===== src/rtl/debug_word_rx.sv =====
// Receives bytes from the debug unit's UART (data line plus a separate parity line)
// and packs them little-endian into words, with sticky error flags and an inter-byte timeout.
module debug_word_rx #(
  parameter int unsigned DATA_WIDTH        = 32,
  parameter int unsigned DATA_WIDTH_UART   = 8,
  parameter int unsigned PARITY_WIDTH_UART = 1,
  parameter int unsigned CLKS_PER_BIT      = 16,
  parameter int unsigned TIMEOUT_BITS      = 32
) (
  input  logic                         i_clock,
  input  logic                         i_reset,
  input  logic                         i_rx_data,
  input  logic [PARITY_WIDTH_UART-1:0] i_rx_parity,
  input  logic                         i_clear_err,
  output logic [DATA_WIDTH-1:0]        o_word,
  output logic                         o_word_valid,
  output logic [15:0]                  o_word_count,
  output logic                         o_parity_err,
  output logic                         o_frame_err,
  output logic                         o_timeout
);

  localparam int unsigned BYTES     = DATA_WIDTH / DATA_WIDTH_UART;
  localparam int unsigned IDX_W     = (BYTES > 1) ? $clog2(BYTES) : 1;
  localparam int unsigned CNT_W     = (CLKS_PER_BIT > 1) ? $clog2(CLKS_PER_BIT) : 1;
  localparam int unsigned BIT_W     = (DATA_WIDTH_UART > 1) ? $clog2(DATA_WIDTH_UART) : 1;
  localparam int unsigned GAP_LIMIT = TIMEOUT_BITS * CLKS_PER_BIT;
  localparam int unsigned GAP_W     = $clog2(GAP_LIMIT + 1);

  typedef enum logic [1:0] {
    IDLE,
    START,
    DATA,
    STOP
  } state_t;

  state_t                       state_q, state_d;
  logic                         rx_meta_q, rx_sync_q, rx_prev_q;
  logic [PARITY_WIDTH_UART-1:0] par_meta_q, par_sync_q;
  logic [CNT_W-1:0]             clk_cnt_q, clk_cnt_d;
  logic [BIT_W-1:0]             bit_cnt_q, bit_cnt_d;
  logic [DATA_WIDTH_UART-1:0]   shift_q, shift_d;
  logic [IDX_W-1:0]             byte_idx_q, byte_idx_d;
  logic [DATA_WIDTH-1:0]        asm_q, asm_d;
  logic [DATA_WIDTH-1:0]        word_q, word_d;
  logic                         valid_q, valid_d;
  logic [15:0]                  count_q, count_d;
  logic                         perr_q, perr_d;
  logic                         ferr_q, ferr_d;
  logic                         tmo_q, tmo_d;
  logic [GAP_W-1:0]             gap_q, gap_d;

  logic start_edge;
  logic stop_sample;
  logic frame_bad;
  logic parity_bad;
  logic byte_good;
  logic gap_fire;

  assign start_edge = rx_prev_q & ~rx_sync_q;

  always_ff @(posedge i_clock or negedge i_reset) begin
    if (!i_reset) begin
      rx_meta_q  <= 1'b1;
      rx_sync_q  <= 1'b1;
      rx_prev_q  <= 1'b1;
      par_meta_q <= '1;
      par_sync_q <= '1;
    end else begin
      rx_meta_q  <= i_rx_data;
      rx_sync_q  <= rx_meta_q;
      rx_prev_q  <= rx_sync_q;
      par_meta_q <= i_rx_parity;
      par_sync_q <= par_meta_q;
    end
  end

  always_comb begin
    state_d     = state_q;
    clk_cnt_d   = clk_cnt_q;
    bit_cnt_d   = bit_cnt_q;
    shift_d     = shift_q;
    stop_sample = 1'b0;
    unique case (state_q)
      IDLE: begin
        if (start_edge) begin
          state_d   = START;
          clk_cnt_d = '0;
        end
      end
      START: begin
        if (clk_cnt_q == CNT_W'(CLKS_PER_BIT / 2 - 1)) begin
          clk_cnt_d = '0;
          bit_cnt_d = '0;
          // a line that is high again at mid start bit was only a glitch
          state_d   = rx_sync_q ? IDLE : DATA;
        end else begin
          clk_cnt_d = clk_cnt_q + CNT_W'(1);
        end
      end
      DATA: begin
        if (clk_cnt_q == CNT_W'(CLKS_PER_BIT - 1)) begin
          clk_cnt_d = '0;
          shift_d   = {rx_sync_q, shift_q[DATA_WIDTH_UART-1:1]};
          if (bit_cnt_q == BIT_W'(DATA_WIDTH_UART - 1)) begin
            state_d = STOP;
          end else begin
            bit_cnt_d = bit_cnt_q + BIT_W'(1);
          end
        end else begin
          clk_cnt_d = clk_cnt_q + CNT_W'(1);
        end
      end
      STOP: begin
        if (clk_cnt_q == CNT_W'(CLKS_PER_BIT - 1)) begin
          clk_cnt_d   = '0;
          stop_sample = 1'b1;
          state_d     = IDLE;
        end else begin
          clk_cnt_d = clk_cnt_q + CNT_W'(1);
        end
      end
      default: state_d = IDLE;
    endcase
  end

  assign frame_bad  = stop_sample & ~rx_sync_q;
  assign parity_bad = stop_sample & (par_sync_q[0] != ^shift_q);
  assign byte_good  = stop_sample & ~frame_bad & ~parity_bad;
  assign gap_fire   = (state_q == IDLE) && (byte_idx_q != '0) &&
                      (gap_q == GAP_W'(GAP_LIMIT - 1));

  always_comb begin
    byte_idx_d = byte_idx_q;
    asm_d      = asm_q;
    word_d     = word_q;
    valid_d    = 1'b0;
    count_d    = count_q;
    tmo_d      = 1'b0;
    gap_d      = gap_q;
    perr_d     = (i_clear_err ? 1'b0 : perr_q) | parity_bad;
    ferr_d     = (i_clear_err ? 1'b0 : ferr_q) | frame_bad;

    // gap restarts on every start edge, so a start coinciding with the timeout begins a new word
    if (state_q != IDLE || byte_idx_q == '0 || start_edge || gap_fire) begin
      gap_d = '0;
    end else begin
      gap_d = gap_q + GAP_W'(1);
    end

    if (byte_good) begin
      if (byte_idx_q == IDX_W'(BYTES - 1)) begin
        word_d = asm_q;
        word_d[(BYTES-1)*DATA_WIDTH_UART +: DATA_WIDTH_UART] = shift_q;
        valid_d    = 1'b1;
        count_d    = count_q + 16'd1;
        byte_idx_d = '0;
      end else begin
        for (int unsigned b = 0; b < BYTES; b++) begin
          if (byte_idx_q == IDX_W'(b)) begin
            asm_d[b*DATA_WIDTH_UART +: DATA_WIDTH_UART] = shift_q;
          end
        end
        byte_idx_d = byte_idx_q + IDX_W'(1);
      end
    end else if (frame_bad || parity_bad) begin
      byte_idx_d = '0;
    end else if (gap_fire) begin
      byte_idx_d = '0;
      tmo_d      = 1'b1;
    end
  end

  always_ff @(posedge i_clock or negedge i_reset) begin
    if (!i_reset) begin
      state_q    <= IDLE;
      clk_cnt_q  <= '0;
      bit_cnt_q  <= '0;
      shift_q    <= '0;
      byte_idx_q <= '0;
      asm_q      <= '0;
      word_q     <= '0;
      valid_q    <= 1'b0;
      count_q    <= '0;
      perr_q     <= 1'b0;
      ferr_q     <= 1'b0;
      tmo_q      <= 1'b0;
      gap_q      <= '0;
    end else begin
      state_q    <= state_d;
      clk_cnt_q  <= clk_cnt_d;
      bit_cnt_q  <= bit_cnt_d;
      shift_q    <= shift_d;
      byte_idx_q <= byte_idx_d;
      asm_q      <= asm_d;
      word_q     <= word_d;
      valid_q    <= valid_d;
      count_q    <= count_d;
      perr_q     <= perr_d;
      ferr_q     <= ferr_d;
      tmo_q      <= tmo_d;
      gap_q      <= gap_d;
    end
  end

  assign o_word       = word_q;
  assign o_word_valid = valid_q;
  assign o_word_count = count_q;
  assign o_parity_err = perr_q;
  assign o_frame_err  = ferr_q;
  assign o_timeout    = tmo_q;

endmodule


===== config.mk =====
export PLATFORM = asap7
export DESIGN_NAME = debug_word_rx
export DESIGN_NICKNAME = d
export VERILOG_FILES = /design/src/rtl/debug_word_rx.sv
export SDC_FILE = /design/constraint.sdc
export NUM_CORES = 1
export LEC_CHECK = 0
export BUFFER_PORTS_ARGS = -buffer_cell BUFx2_ASAP7_75t_R
export CAP_MARGIN = 20
export CORE_ASPECT_RATIO = 0.8
export CORE_MARGIN = 1
export CORE_UTILIZATION = 45
export CORNER = BC
export CTS_BUF_LIST = BUFx8_ASAP7_75t_R
export DETAILED_ROUTE_END_ITERATION = 8
export PLACE_DENSITY = 0.67
export SLEW_MARGIN = 30
export SYNTH_ARGS = -nofsm -noshare
export SYNTH_HDL_FRONTEND = slang
export SYNTH_SLANG_ARGS = --single-unit

===== constraint.sdc =====
# times in ps, capacitances in fF
create_clock -name i_clock -period 745 [get_ports i_clock]
set_input_delay 111.75 -clock i_clock [delete_from_list [all_inputs] [get_ports i_clock]]
set_output_delay 111.75 -clock i_clock [all_outputs]
set_load 2 [all_outputs]

Yosys cells after proc, flatten, opt, wreduce, memory -nomap -nowiden
Cells that the tools add are included.
{"block": "word_totals", "reg_bits": 110}
{"block": "op_classes", "n_eq_ne": 17, "reduce_logical": 21, "bitwise": 11, "n_addsub": 5, "mux": 29}
{"operator": "2-bit 2-to-1 mux", "count": 10}
{"operator": "16-bit by 1-bit adder with 16-bit output (second input constant)", "count": 1}
{"operator": "4-bit 2-to-1 mux", "count": 3}
{"operator": "2-bit inequality test (second input constant)", "count": 6}
{"operator": "4-bit case mux with 3 select lines", "count": 1}
{"operator": "10-bit by 1-bit adder with 10-bit output (second input constant)", "count": 1}
{"operator": "10-bit by 9-bit equality test with 1-bit output (second input constant)", "count": 1}
{"operator": "10-bit 2-to-1 mux", "count": 1}
{"operator": "1-bit 2-to-1 mux", "count": 9}
{"operator": "3-bit 2-to-1 mux", "count": 3}
{"operator": "3-bit AND reduction", "count": 3}
{"operator": "2-bit equality test (second input constant)", "count": 4}
{"operator": "2-bit case mux with 4 select lines", "count": 1}
{"operator": "8-bit XOR reduction", "count": 1}
{"operator": "3-bit case mux with 2 select lines", "count": 1}
{"operator": "2-bit nonzero test", "count": 3}
{"operator": "1-bit bitwise AND", "count": 5}
{"operator": "5-bit AND reduction", "count": 1}
{"operator": "4-bit by 1-bit adder with 4-bit output (second input constant)", "count": 1}
{"operator": "2-bit by 1-bit equality test with 1-bit output (second input constant)", "count": 2}
{"operator": "4-bit by 3-bit equality test with 1-bit output (second input constant)", "count": 1}
{"operator": "4-bit equality test (second input constant)", "count": 1}
{"operator": "2-bit logical NOT", "count": 2}
{"operator": "1-bit logical OR", "count": 4}
{"operator": "other kinds (11)", "count": 17}

Longest topological paths before layout
Gate-level depths: netlist of run 1.
{"block": "depth", "ltp_word": 8, "depth_mapped": 9, "depth_no_buf": 6}

Least setup slack after synthesis of run 1
No wires, ideal clock.
{"block": "synth_path", "path_kind": "reg-to-reg", "startpoint": "register clk_cnt_q[0]", "endpoint": "register byte_idx_q[1]", "n_path_buf": 3, "t_arrival_ps": 240.5, "stages_incl_launch_ff": 10, "slack_ps": 489.9, "required_ps": 730.4, "synth_period_minus_slack_ps": 255.1, "cell_sequence": "DFFASRHQNx1 -> OR3x1 -> BUFx6f -> OR4x2 -> OR2x2 -> BUFx6f -> OR3x1 -> BUFx6f -> NOR2x2 -> OR3x2"}
{"block": "synth_between", "elab_chain_cells": 8, "word_cells_on_any_way": 13, "classes_between": "eq/ne (1); mux (4); bitwise (6); reduce/logical (2)"}
{"item": "start, declared", "line_no": "40", "text": "logic [CNT_W-1:0] clk_cnt_q, clk_cnt_d;"}
{"item": "start signal, assigned", "line_no": "191", "text": "clk_cnt_q <= clk_cnt_d;"}
{"item": "4-bit equality test (*)", "line_no": "115", "text": "if (clk_cnt_q == CNT_W'(CLKS_PER_BIT - 1)) begin"}
{"item": "1-bit 2-to-1 mux (*)", "line_no": "115"}
{"item": "1-bit 2-to-1 mux (*)", "line_no": "84", "text": "unique case (state_q)"}
{"item": "1-bit bitwise AND", "line_no": "127", "text": "assign frame_bad = stop_sample & ~rx_sync_q;"}
{"item": "1-bit NOT", "line_no": "129", "text": "assign byte_good = stop_sample & ~frame_bad & ~parity_bad;"}
{"item": "1-bit bitwise AND (2 in series)", "line_no": "129"}
{"item": "3-bit nonzero test (no source line) / 2-bit 2-to-1 mux (equally long branches)"}
{"item": "end signal, assigned", "line_no": "194", "text": "byte_idx_q <= byte_idx_d;"}
{"item": "end, declared", "line_no": "43", "text": "logic [IDX_W-1:0] byte_idx_q, byte_idx_d;"}
Mark *: on every way between the ends. The rest lies on a longest branch, timed or not.
A chain may end at the register's enable or synchronous reset.

Worst setup path after layout of run 1
{"block": "layout_path", "startpoint": "register shift_q[4]", "endpoint": "register count_q[0] (netlist: o_word_count[0])"}
{"block": "layout_between", "elab_chain_cells": 6}
{"item": "start, declared", "line_no": "42", "text": "logic [DATA_WIDTH_UART-1:0] shift_q, shift_d;"}
{"item": "start signal, assigned", "line_no": "193", "text": "shift_q <= shift_d;"}
{"item": "8-bit XOR reduction", "line_no": "128", "text": "assign parity_bad = stop_sample & (par_sync_q[0] != ^shift_q);"}
{"item": "1-bit inequality test", "line_no": "128"}
{"item": "1-bit bitwise AND", "line_no": "128"}
{"item": "1-bit NOT", "line_no": "129"}
{"item": "1-bit bitwise AND", "line_no": "129"}
{"item": "2-bit AND reduction (no source line)"}
{"item": "end signal, assigned", "line_no": "198", "text": "count_q <= count_d;"}
{"item": "end, declared", "line_no": "47", "text": "logic [15:0] count_q, count_d;"}
No other way between the ends.

==> flow_metrics.env, run 1 <==
export IMPL_swShare=0.366
export IMPL_seq_area_um2=41.7
export IMPL_drive_gt1_frac=0.275
export IMPL_post_place_cells=698
export IMPL_yosys_warnings=1
export IMPL_use_m3=0.132
export IMPL_power_frac_clock=0.419
export IMPL_cp_common_cell="XNOR2x2"
export IMPL_die_area_um2=227
export IMPL_worstMarginPinSlew_ps=209
export IMPL_use_m2=0.192
export IMPL_avgSynthCellArea_um2=0.160
export IMPL_syn_area_um2=76.8
export IMPL_dp_hpwl_um=936
export IMPL_insertion_delay_ps=44
export IMPL_skew_ps=3.41
export IMPL_gp_congestion=0.542
export IMPL_ant_nets=0
export IMPL_synthCells=479
export IMPL_cts_hold_buf=0
export IMPL_io_buffer_count=56
export IMPL_place_area_um2=85.7
export IMPL_first_global_vias=4331
export IMPL_grt_max_degree=79
export IMPL_initial_core_util=0.466
export IMPL_rows=42
export IMPL_grt_overflow=0
export IMPL_power_leakage_uw=0.0398
export IMPL_status="complete, no violations"
export IMPL_maxClockFrequency_ghz=2.26
export IMPL_first_pass_iters=4
export IMPL_area_delta_synth_final_pct=14.6
export IMPL_timing_setup_tns_ps=0
export IMPL_cts_buffer_depth=2
export IMPL_maxCapViolations=0
export IMPL_r2r_start="shift_q[4]$_DFFE_PN0P_"
export IMPL_post_synth_num_cell_types=29
export IMPL_cp_num_buf_inv=1
export IMPL_fin_crit_sh=0.593
export IMPL_async_reset_ff_frac=1.00
export IMPL_ys_seq_elements=110
export IMPL_hold_ws_ps=30.5
export IMPL_drc=0
export IMPL_post_cts_resized=0
export IMPL_use_m4=0.0223
export IMPL_cp_slowest_cell="XNOR2x2"
export IMPL_antenna_cells=0
export IMPL_slew_violations=0
export IMPL_setup_violations=0
export IMPL_nNetsFinal=630
export IMPL_clock_sinks=110
export IMPL_routed_wl_um=1350
export IMPL_numCtsBuffers=9
export IMPL_die_h_um=13.7
export IMPL_cts_tree="built"
export IMPL_track_usage=0.0738
export IMPL_p_int_uw=222
export IMPL_ys_flop_type="DFFASRHQNx1"
export IMPL_p_seq_frac=0.428
export IMPL_ir_worst_vdd_mv=1.88
export IMPL_multi_input_area_um2=29.4
export IMPL_num_vias=4794
export IMPL_crit_family="XOR/XNOR gates"
export IMPL_cts_setup_buffers=0
export IMPL_maxSlewHeadroom=0.348
export IMPL_ys_seq_area_frac=0.543
export IMPL_root_buffer="BUFx8"
export IMPL_design_area_um2=88.0
export IMPL_p_switching_uw=128
export IMPL_h_tree_depth=3
export IMPL_critical_path_class="flop to flop"
export IMPL_grt_pass1_wl_um=2220
export IMPL_critPathMaxStageDelay_ps=100
export IMPL_p_comb_frac=0.153
export IMPL_crit_start="shift_q[4]$_DFFE_PN0P_"
export IMPL_vias_per_cell=6.71
export IMPL_clk_pin_slew_ps=17
export IMPL_grt_busiest_layer="M2"
export IMPL_min_period_ps=442
export IMPL_required_ps=774
export IMPL_min_path_type="flop to flop"
export IMPL_arrival_ps=471
export IMPL_worst_setup_path_end_kind="flop"
export IMPL_worstHoldStart="rx_meta_q$_DFF_PN1_"
export IMPL_worstPathMaxFanout=78
export IMPL_ios=57
export IMPL_path_cells="XNOR2x2 > XNOR2x1 > XNOR2x1 > XNOR2x2 > NOR3x1 > BUFx3 > XNOR2x2"
export IMPL_drtIter0Drc=117
export IMPL_wl_per_cell_um=1.90
export IMPL_fin_cells=714
export IMPL_start_kind="flop"
export IMPL_rsz0062_at_grt="false"
export IMPL_die_x_um=16.6
export IMPL_finalHoldViolCount=0
export IMPL_fillers=851
export IMPL_core_area_um2=165
export IMPL_power_density_mw_per_mm2=3980
power groups by stage:
stage          sequential [uW]  clock [uW]  combinational (uW)
6_report                   150         146                53.7
3_5_place_dp               153           0                53.6
4_1_cts                    150         148                53.6
3_3_place_gp               153           0                53.2
2_1_floorplan              144           0                56.7
5_1_grt                    150         154                56.6
metrics by stage:
stage / utilization / setup WS (ps) / total power (uW)
4_1_cts: 0.534 / 303 / 352
6_report: 0.534 / 303 / 350
3_3_place_gp: 0.520 / 308 / 206
3_5_place_dp: 0.520 / 307 / 207
5_1_grt: 0.534 / 285 / 361
2_1_floorplan: - / 490 / 201
cells in the final DEF, fill, tap and decap left out, types with 2 or more instances in the layout:
| cell type | n |
|---|---|
| NAND2x1 | 15 |
| OA21x2 | 64 |
| OR2x2 | 7 |
| INVx1 | 68 |
| NOR2x1 | 4 |
| AND2x2 | 3 |
| XNOR2x2 | 17 |
| OAI21x1 | 8 |
| BUFx2 | 56 |
| AO21x1 | 3 |
| AND3x1 | 21 |
| OR5x1 | 5 |
| XOR2x2 | 3 |
| AOI21x1 | 64 |
| TIEHIx1 | 110 |
| XNOR2x1 | 7 |
| DFFASRHQNx1 | 110 |
| BUFx8 | 10 |
| INVx4 | 2 |
| NOR3x1 | 4 |
| OR4x1 | 9 |
| OR3x1 | 25 |
| OR4x2 | 2 |
| AO22x1 | 2 |
| INVx5 | 3 |
logic make-up after synthesis:
logic type / after synthesis / share of synthesized area
AO/OA/AOI/OAI: 143 / 0.205
XOR/XNOR: 27 / 0.0577
buffers and inverters: 100 / 0.0733
flip-flops: 110 / 0.543
other: 1 / 0.000570
AND/OR/NAND/NOR: 98 / 0.121
sequential cells by signal, indices dropped and copies added (netlist names), 2 cells and up:
| name | flops |
|---|---|
| bit_cnt_q | 3 |
| o_word_count | 16 |
| byte_idx_q | 2 |
| gap_q | 10 |
| clk_cnt_q | 4 |
| asm_q | 24 |
| o_word | 32 |
| shift_q | 8 |
| state_q | 2 |
per-layer routing:
layer / part of all wire / vias up / wire (um)
M1: - / 1747 / -
M2: 0.44 / 2744 / 595
M3: 0.46 / 268 / 617
M4: 0.083 / 35 / 112
M5: 0.021 / 0 / 28
M6: 0 / 0 / 0
M7: 0 / - / 0
synth_stat cells, types with 4 or more instances:
master / n / area (um2)
OR4x1: 10 / 1.02
NOR3x1: 4 / 0.642
OAI21x1: 8 / 0.933
NOR2x1: 4 / 0.350
XNOR2x2: 17 / 2.73
NAND2x1: 15 / 1.31
DFFASRHQNx1: 110 / 41.7
AND3x1: 21 / 1.84
AOI21x1: 64 / 7.46
OA21x2: 64 / 6.53
OR5x1: 5 / 0.583
BUFx2: 22 / 1.60
OR2x2: 7 / 0.612
BUFx3: 7 / 0.612
INVx1: 68 / 2.97
OR3x1: 25 / 2.19
XNOR2x1: 7 / 1.22
path summary, 6_finish.rpt:
path / end / cells after the start / slack, ps
hold reg to reg: rx_sync_q$_DFF_PN1_ / 1 / 31
hold / removal: rx_sync_q$_DFF_PN1_ / 1 / 31
max in group asynchronous: o_word[31]$_DFFE_PN0P_ / 2 / 557
setup / recovery: o_word_count[0]$_DFFE_PN0P_ / 7 / 303
min in group asynchronous: o_timeout$_DFF_PN0_ / 1 / 94
setup reg to reg: o_word_count[0]$_DFFE_PN0P_ / 7 / 303
final cells by class:
class / instances / share of cell area
sequential: 110 / 0.474
clock inverter: 6 / 0.00613
inverter: 68 / 0.0338
tap: 84 / 0.0278
clock buffer: 10 / 0.0199
multi-input combinational: 268 / 0.335
tie: 110 / 0.0547
timing repair buffer: 58 / 0.0491
Power figures use the tool's default switching activity.
==> run 2, diff against run 1 <==
--- a/config.mk
+++ b/config.mk
@@ -13,7 +13,7 @@
 export CORNER = BC
 export CTS_BUF_LIST = BUFx8_ASAP7_75t_R
 export DETAILED_ROUTE_END_ITERATION = 8
-export PLACE_DENSITY = 0.67
+export PLACE_DENSITY = 0.7
 export SLEW_MARGIN = 30
 export SYNTH_ARGS = -nofsm -noshare
 export SYNTH_HDL_FRONTEND = slang
==> constraint.sdc (replaced) <==
# times in ps, capacitances in fF
create_clock -name i_clock -period 400 [get_ports i_clock]
set_input_delay 60 -clock i_clock [delete_from_list [all_inputs] [get_ports i_clock]]
set_output_delay 60 -clock i_clock [all_outputs]
set_load 2 [all_outputs]
==> run 2 against run 1 <==
Effect of this change:
- worst setup slack got worse by 210 ps
- maximum frequency up 46%
- total power up 88%
- final cell count is 0.98% higher
- core utilization increased by 0.40 points
- clock power grew 89%
==> flow_metrics.env, run 2 (synthesis results as in run 1) <==
export IMPL_cts_tree="built"
export IMPL_p_comb_frac=0.156
export IMPL_die_x_um=16.6
export IMPL_worstHoldStart="i_rx_data"
export IMPL_timing_setup_tns_ps=0
export IMPL_skew_ps=4.65
export IMPL_fillers=824
export IMPL_p_switching_uw=227
export IMPL_timing_final_ws_setup_ps=97.3
export IMPL_cp_num_buf_inv=0
export IMPL_p_int_uw=431
export IMPL_cts_buffer_depth=2
export IMPL_status="complete, no violations"
export IMPL_holdPathStages=1
export IMPL_initial_core_util=0.466
export IMPL_largest_register_ff_count=32
export IMPL_ant_nets=0
export IMPL_post_cts_resized=0
export IMPL_required_ps=439
export IMPL_drc=0
export IMPL_final_cell_mix="DFFASRHQNx1 (110), TIEHIx1 (110), INVx1 (69), AOI21x1 (64), OA21x2 (64)"
export IMPL_drtIter0Drc=112
export IMPL_critPathMaxStageDelay_ps=68
export IMPL_crit_family="XOR/XNOR gates"
export IMPL_setup_violations=0
export IMPL_die_h_um=13.7
export IMPL_vias_per_cell=6.69
export IMPL_clock_sinks=110
export IMPL_root_buffer="BUFx8"
export IMPL_r2r_end="byte_idx_q[1]$_DFFE_PN0P_"
export IMPL_cp_slowest_cell="DFFASRHQNx1"
export IMPL_worst_setup_path_end_kind="flop"
export IMPL_reg2reg_slack_ps=97
export IMPL_m2_length_um=557
export IMPL_antenna_cells=0
export IMPL_grt_overflow=0
export IMPL_rsz0062_at_grt="false"
export IMPL_r2r_start="shift_q[6]$_DFFE_PN0P_"
export IMPL_gp_congestion=0.526
export IMPL_worstMarginPinSlew_ps=174
export IMPL_place_ws_ps=101
export IMPL_cts_setup_buffers=0
export IMPL_grt_pass1_wl_um=2260
export IMPL_ios=57
export IMPL_finalHoldViolCount=0
export IMPL_wl_m3_um=641
export IMPL_drive_gt1_frac=0.279
export IMPL_cts_hold_buf=0
export IMPL_wl_m4_um=123
export IMPL_p_seq_frac=0.425
export IMPL_maxCapViolations=0
export IMPL_h_tree_depth=3
export IMPL_numCtsBuffers=9
export IMPL_routed_wl_um=1350
export IMPL_reg2reg_depth=6
export IMPL_die_area_um2=227
export IMPL_power_frac_clock=0.419
export IMPL_swShare=0.345
export IMPL_critical_path_class="flop to flop"
export IMPL_insertion_delay_ps=45
export IMPL_min_path_type="input port to flop"
export IMPL_first_global_vias=4493
export IMPL_grt_max_degree=47
export IMPL_area_delta_synth_final_pct=15.4
export IMPL_power_density_mw_per_mm2=7420
export IMPL_path_cells="XNOR2x2 > XNOR2x1 > XNOR2x1 > XNOR2x2 > NOR3x1 > OR3x2"
export IMPL_first_pass_iters=4
export IMPL_wl_per_cell_um=1.87
export IMPL_slew_violations=0
export IMPL_clk_pin_slew_ps=18
export IMPL_nNetsFinal=637
export IMPL_whs_endpoint="rx_meta_q$_DFF_PN1_"
export IMPL_top_layer="M5"
export IMPL_maxSlewHeadroom=0.457
export IMPL_worstPathMaxFanout=38
export IMPL_io_buffer_count=56
export IMPL_core_area_um2=165
export IMPL_dp_hpwl_um=932
export IMPL_fin_crit_sh=0.757
export IMPL_start_kind="flop"
export IMPL_min_period_ps=303
export IMPL_num_vias=4826
export IMPL_power_leakage_uw=0.0405
export IMPL_arrival_ps=342
export IMPL_rows=42
export IMPL_ir_worst_vdd_mv=4.00
export IMPL_track_usage=0.0747
export IMPL_maxClockFrequency_ghz=3.30
## run 2: cell types whose count changed in the layout (fill, tap and decap cells not counted)
cell and change:
OR4x2 -1, INVx1 +1, OR4x1 +1, BUFx8 +2, INVx5 -3, INVx4 -1
INVx2 +1, BUFx3 +7
## run 2: worst max-delay path by stage
stage	start	end	slack (ps)	cells after the start
floorplan	clk_cnt_q[0]$_DFFE_PN0P_	byte_idx_q[1]$_DFFE_PN0P_	145	9
global placement	shift_q[6]$_DFFE_PN0P_	byte_idx_q[1]$_DFFE_PN0P_	105	6
detailed placement	shift_q[6]$_DFFE_PN0P_	byte_idx_q[1]$_DFFE_PN0P_	101	6
CTS	shift_q[6]$_DFFE_PN0P_	byte_idx_q[1]$_DFFE_PN0P_	99	6
global route	shift_q[6]$_DFFE_PN0P_	byte_idx_q[1]$_DFFE_PN0P_	89	6
finish	shift_q[6]$_DFFE_PN0P_	byte_idx_q[1]$_DFFE_PN0P_	97	6
## run 2: through the flow
stage | area [um2] | hold slack (ps) | power, uW | instances | utilization
floorplan | 81.6 | 30.8 | 375 | 588 | -
detailed placement | 86.3 | 31.5 | 387 | 705 | 0.524
finish | 88.6 | 13.1 | 657 | 721 | 0.538
CTS | 88.6 | 13.4 | 661 | 721 | 0.538
global route | 88.6 | 11.7 | 679 | 721 | 0.538
global placement | 86.3 | 31.1 | 386 | 705 | 0.524
## run 2: power groups by stage
| stage | clock [uW] | combinational (uW) | sequential (uW) |
|---|---|---|---|
| after global routing | 290 | 108 | 281 |
| after global placement | 0 | 100 | 285 |
| after CTS | 280 | 102 | 280 |
| final | 276 | 102 | 279 |
| after detailed placement | 0 | 102 | 286 |
| after floorplan | 0 | 106 | 269 |
## run 2: worst reg2reg max path: stages (launching register included)
cell,delay [ps]
DFFASRHQNx1,68
XNOR2x2,35
XNOR2x1,17
XNOR2x1,17
XNOR2x2,56
NOR3x1,69
OR3x2,37
## run 2: per-layer routing
metal | global-route usage | up-vias
M1 | - | 1760
M5 | 0.0184 | 0
M7 | 0 | -
M4 | 0.0252 | 37
M6 | 0 | 0
M3 | 0.139 | 278
M2 | 0.186 | 2751
## run 2: area by class of cell
class,count,area [um2],area share
inverter,68,2.97,0.0336
clock inverter,4,0.248,0.00280
timing repair buffer,65,4.93,0.0556
multi-input combinational,268,29.4,0.332
tap,84,2.45,0.0276
clock buffer,12,2.10,0.0237
tie,110,4.81,0.0543
sequential,110,41.7,0.470
==> run 3, diff against run 2 <==
--- a/config.mk
+++ b/config.mk
@@ -5,6 +5,7 @@
 export SDC_FILE = /design/constraint.sdc
 export NUM_CORES = 1
 export LEC_CHECK = 0
+export ABC_AREA = 1
 export BUFFER_PORTS_ARGS = -buffer_cell BUFx2_ASAP7_75t_R
 export CAP_MARGIN = 20
 export CORE_ASPECT_RATIO = 0.8
@@ -13,7 +14,7 @@
 export CORNER = BC
 export CTS_BUF_LIST = BUFx8_ASAP7_75t_R
 export DETAILED_ROUTE_END_ITERATION = 8
-export PLACE_DENSITY = 0.7
+export PLACE_DENSITY = 0.67
 export SLEW_MARGIN = 30
 export SYNTH_ARGS = -nofsm -noshare
 export SYNTH_HDL_FRONTEND = slang
==> constraint.sdc (replaced) <==
# times in ps, capacitances in fF
create_clock -name i_clock -period 290 [get_ports i_clock]
set_input_delay 43.5 -clock i_clock [delete_from_list [all_inputs] [get_ports i_clock]]
set_output_delay 43.5 -clock i_clock [all_outputs]
set_load 2 [all_outputs]
==> run 3 against run 2 <==
Effect of this change:
- global-route usage decreased by 0.61 points
- routed wire length fell by 6.1%
- highest routed layer unchanged
- clock skew shrank 1.7 ps
- final cell count grew 14%
- total power up 40%
- largest cell class unchanged
- via count is 0.37% lower
- register-to-register slack lost 86 ps
- sequential cell count unchanged
==> flow_metrics.env, run 3 <==
export IMPL_status="complete, no violations"
export IMPL_crit_family="simple AND/OR/NAND/NOR gates"
export IMPL_synth_compound_area_frac=0.136
export IMPL_min_period_ps=279
export IMPL_routed_wl_um=1270
export IMPL_numCtsBuffers=9
export IMPL_drive_gt1_frac=0.196
export IMPL_track_usage=0.0686
export IMPL_cts_tree="built"
export IMPL_timing_setup_tns_ps=0
export IMPL_dp_hpwl_um=979
export IMPL_ir_worst_vdd_mv=4.46
export IMPL_synthAdderAreaFrac=0
export IMPL_final_cell_mix="INVx1 (121), DFFASRHQNx1 (110), TIEHIx1 (110), NOR2x1 (66), BUFx2 (58)"
export IMPL_wl_m4_um=89
export IMPL_worstMarginPinSlew_ps=109
export IMPL_grt_overflow=0
export IMPL_maxCapViolations=0
export IMPL_yosysTopAreaCell="DFFASRHQNx1"
export IMPL_largest_register_ff_count=32
export IMPL_vias_per_cell=5.83
export IMPL_ant_nets=0
export IMPL_skew_ps=2.92
export IMPL_die_h_um=14.0
export IMPL_post_place_cells=804
export IMPL_core_area_um2=177
export IMPL_setup_violations=0
export IMPL_io_buffer_count=56
export IMPL_multi_input_area_um2=31.2
export IMPL_ys_seq_area_frac=0.518
export IMPL_top_layer="M5"
export IMPL_fin_cells=824
export IMPL_start_kind="flop"
export IMPL_required_ps=319
export IMPL_avgSynthCellArea_um2=0.146
export IMPL_worstPathMaxFanout=12
export IMPL_hold_ws_ps=7.39
export IMPL_rsz0062_at_grt="false"
export IMPL_grt_pass1_wl_um=2110
export IMPL_wl_m3_um=618
export IMPL_synth_comb_area_leader="simple AND/OR/NAND/NOR gates"
export IMPL_netlist_top_cells_count="INVx1 (121), DFFASRHQNx1 (110), NOR2x1 (66)"
export IMPL_synth_most_common_cell="INVx1"
export IMPL_finalHoldViolCount=0
export IMPL_min_path_type="input port to asynchronous set/reset pin"
export IMPL_fillers=937
export IMPL_cp_common_cell="NOR2x2"
export IMPL_final_common_cell="INVx1"
export IMPL_insertion_delay_ps=42
export IMPL_die_area_um2=237
export IMPL_cp_num_buf_inv=4
export IMPL_yosysTopAreaCellShare=0.518
export IMPL_worst_setup_path_end_kind="flop"
export IMPL_clock_sinks=110
export IMPL_critPathMaxStageDelay_ps=55
export IMPL_nNetsFinal=738
export IMPL_post_synth_num_cell_types=31
export IMPL_cp_slowest_cell="DFFASRHQNx1"
export IMPL_arrival_ps=308
export IMPL_first_global_vias=4532
export IMPL_h_tree_depth=3
export IMPL_reg2reg_depth=11
export IMPL_initial_core_util=0.455
export IMPL_ys_flop_type="DFFASRHQNx1"
export IMPL_r2r_start="clk_cnt_q[0]$_DFFE_PN0P_"
export IMPL_r2r_end="o_word_count[0]$_DFFE_PN0P_"
export IMPL_synth_xor_area_frac=0.0442
export IMPL_critical_path_class="flop to flop"
export IMPL_syn_area_um2=80.6
export IMPL_drtIter0Drc=84
export IMPL_ios=57
export IMPL_cts_buffer_depth=2
export IMPL_m2_length_um=525
export IMPL_grt_max_degree=36
export IMPL_path_cells="NOR2x2 > AND3x1 > INVx1 > NOR2x1 > NAND2x1 > INVx2 > OAI21x1 > NOR2x2 > BUFx6f > BUFx3 > XOR2x2"
export IMPL_power_density_mw_per_mm2=9820
export IMPL_power_leakage_uw=0.0436
export IMPL_area_delta_synth_final_pct=16.7
export IMPL_ys_seq_elements=110
export IMPL_drc=0
export IMPL_maxSlewHeadroom=0.661
export IMPL_num_vias=4808
export IMPL_rows=44
export IMPL_wl_per_cell_um=1.54
export IMPL_fin_crit_sh=0.962
export IMPL_slew_violations=0
export IMPL_yosys_warnings=1
export IMPL_antenna_cells=0
export IMPL_first_pass_iters=3
export IMPL_clk_pin_slew_ps=15
export IMPL_gp_congestion=0.549
export IMPL_seq_area_um2=41.7
export IMPL_root_buffer="BUFx8"
export IMPL_maxClockFrequency_ghz=3.58
export IMPL_async_reset_ff_frac=1.00
export IMPL_synth_area_leaders="DFFASRHQNx1 (52%), NOR2x1 (7.2%), INVx1 (6.6%)"
export IMPL_synthSimpleGateAreaFrac=0.207
export IMPL_post_cts_resized=0
export IMPL_reg2reg_slack_ps=11
export IMPL_die_x_um=17.0
export IMPL_synthCells=553
run 3: worst max-delay path by stage:
stage                                        start                           to  slack (ps)  cells after the start
final                     clk_cnt_q[0]$_DFFE_PN0P_  o_word_count[0]$_DFFE_PN0P_          11                     11
after global routing      clk_cnt_q[0]$_DFFE_PN0P_  o_word_count[0]$_DFFE_PN0P_           2                     11
after CTS                 clk_cnt_q[0]$_DFFE_PN0P_       o_word[20]$_DFFE_PN0P_         0.8                     11
after detailed placement  clk_cnt_q[0]$_DFFE_PN0P_  o_word_count[0]$_DFFE_PN0P_           2                     10
after global placement    clk_cnt_q[0]$_DFFE_PN0P_  o_word_count[0]$_DFFE_PN0P_           7                     10
after floorplan             shift_q[6]$_DFFE_PN0P_        asm_q[22]$_DFFE_PN0P_          31                     11
run 3: area by class of cell:
type | count | share of cell area
Tie cell | 110 | 0.0512
Timing Repair Buffer | 80 | 0.0673
Multi-Input combinational cell | 300 | 0.332
Clock buffer | 10 | 0.0186
Clock inverter | 4 | 0.00310
Inverter | 122 | 0.0569
Tap cell | 88 | 0.0273
Sequential cell | 110 | 0.444
run 3: stage by stage:
stage	power, uW	util	instance area [um2]	worst slack, ps
2_1_floorplan	550	-	85.3	30.8
3_3_place_gp	576	0.516	91.4	7.31
3_5_place_dp	580	0.516	91.4	2.41
4_1_cts	928	0.529	93.6	0.829
5_1_grt	959	0.531	94.0	1.63
6_report	923	0.531	94.0	11.0
run 3: logic make-up (layout without fill, tap and decap cells):
logic type	count (synthesis)	in the layout
AO/OA/AOI/OAI	105	105
flip-flops	110	110
XOR/XNOR	22	22
buffers and inverters	142	216
other	1	110
AND/OR/NAND/NOR	173	173
run 3: power by group:
| part | switching (uW) | leakage [uW] | internal, uW |
|---|---|---|---|
| Sequential | 23.1 | 0.0111 | 361 |
| Combinational | 110 | 0.0307 | 81.7 |
| Clock | 184 | 0.00172 | 163 |
| Total | 318 | 0.0436 | 606 |
run 3: what timing repair did:
action	4_1_cts	5_1_grt
hold endpoints to repair	2	0
pin swaps	1	1
setup buffers	0	4
setup endpoints to repair	6	40
hold buffers	2	0
run 3: layer usage:
metal,global-route usage,vias up
M1,-,1913
M2,0.161,2643
M3,0.134,212
M4,0.0199,40
M5,0.0210,0
M6,0,0
M7,0,-
run 3: worst register-to-register path: stages (launching register included):
cell	delay, ps
DFFASRHQNx1	55
NOR2x2	15
AND3x1	28
INVx1	10
NOR2x1	17
NAND2x1	17
INVx2	15
OAI21x1	23
NOR2x2	13
BUFx6f	18
BUFx3	27
XOR2x2	27
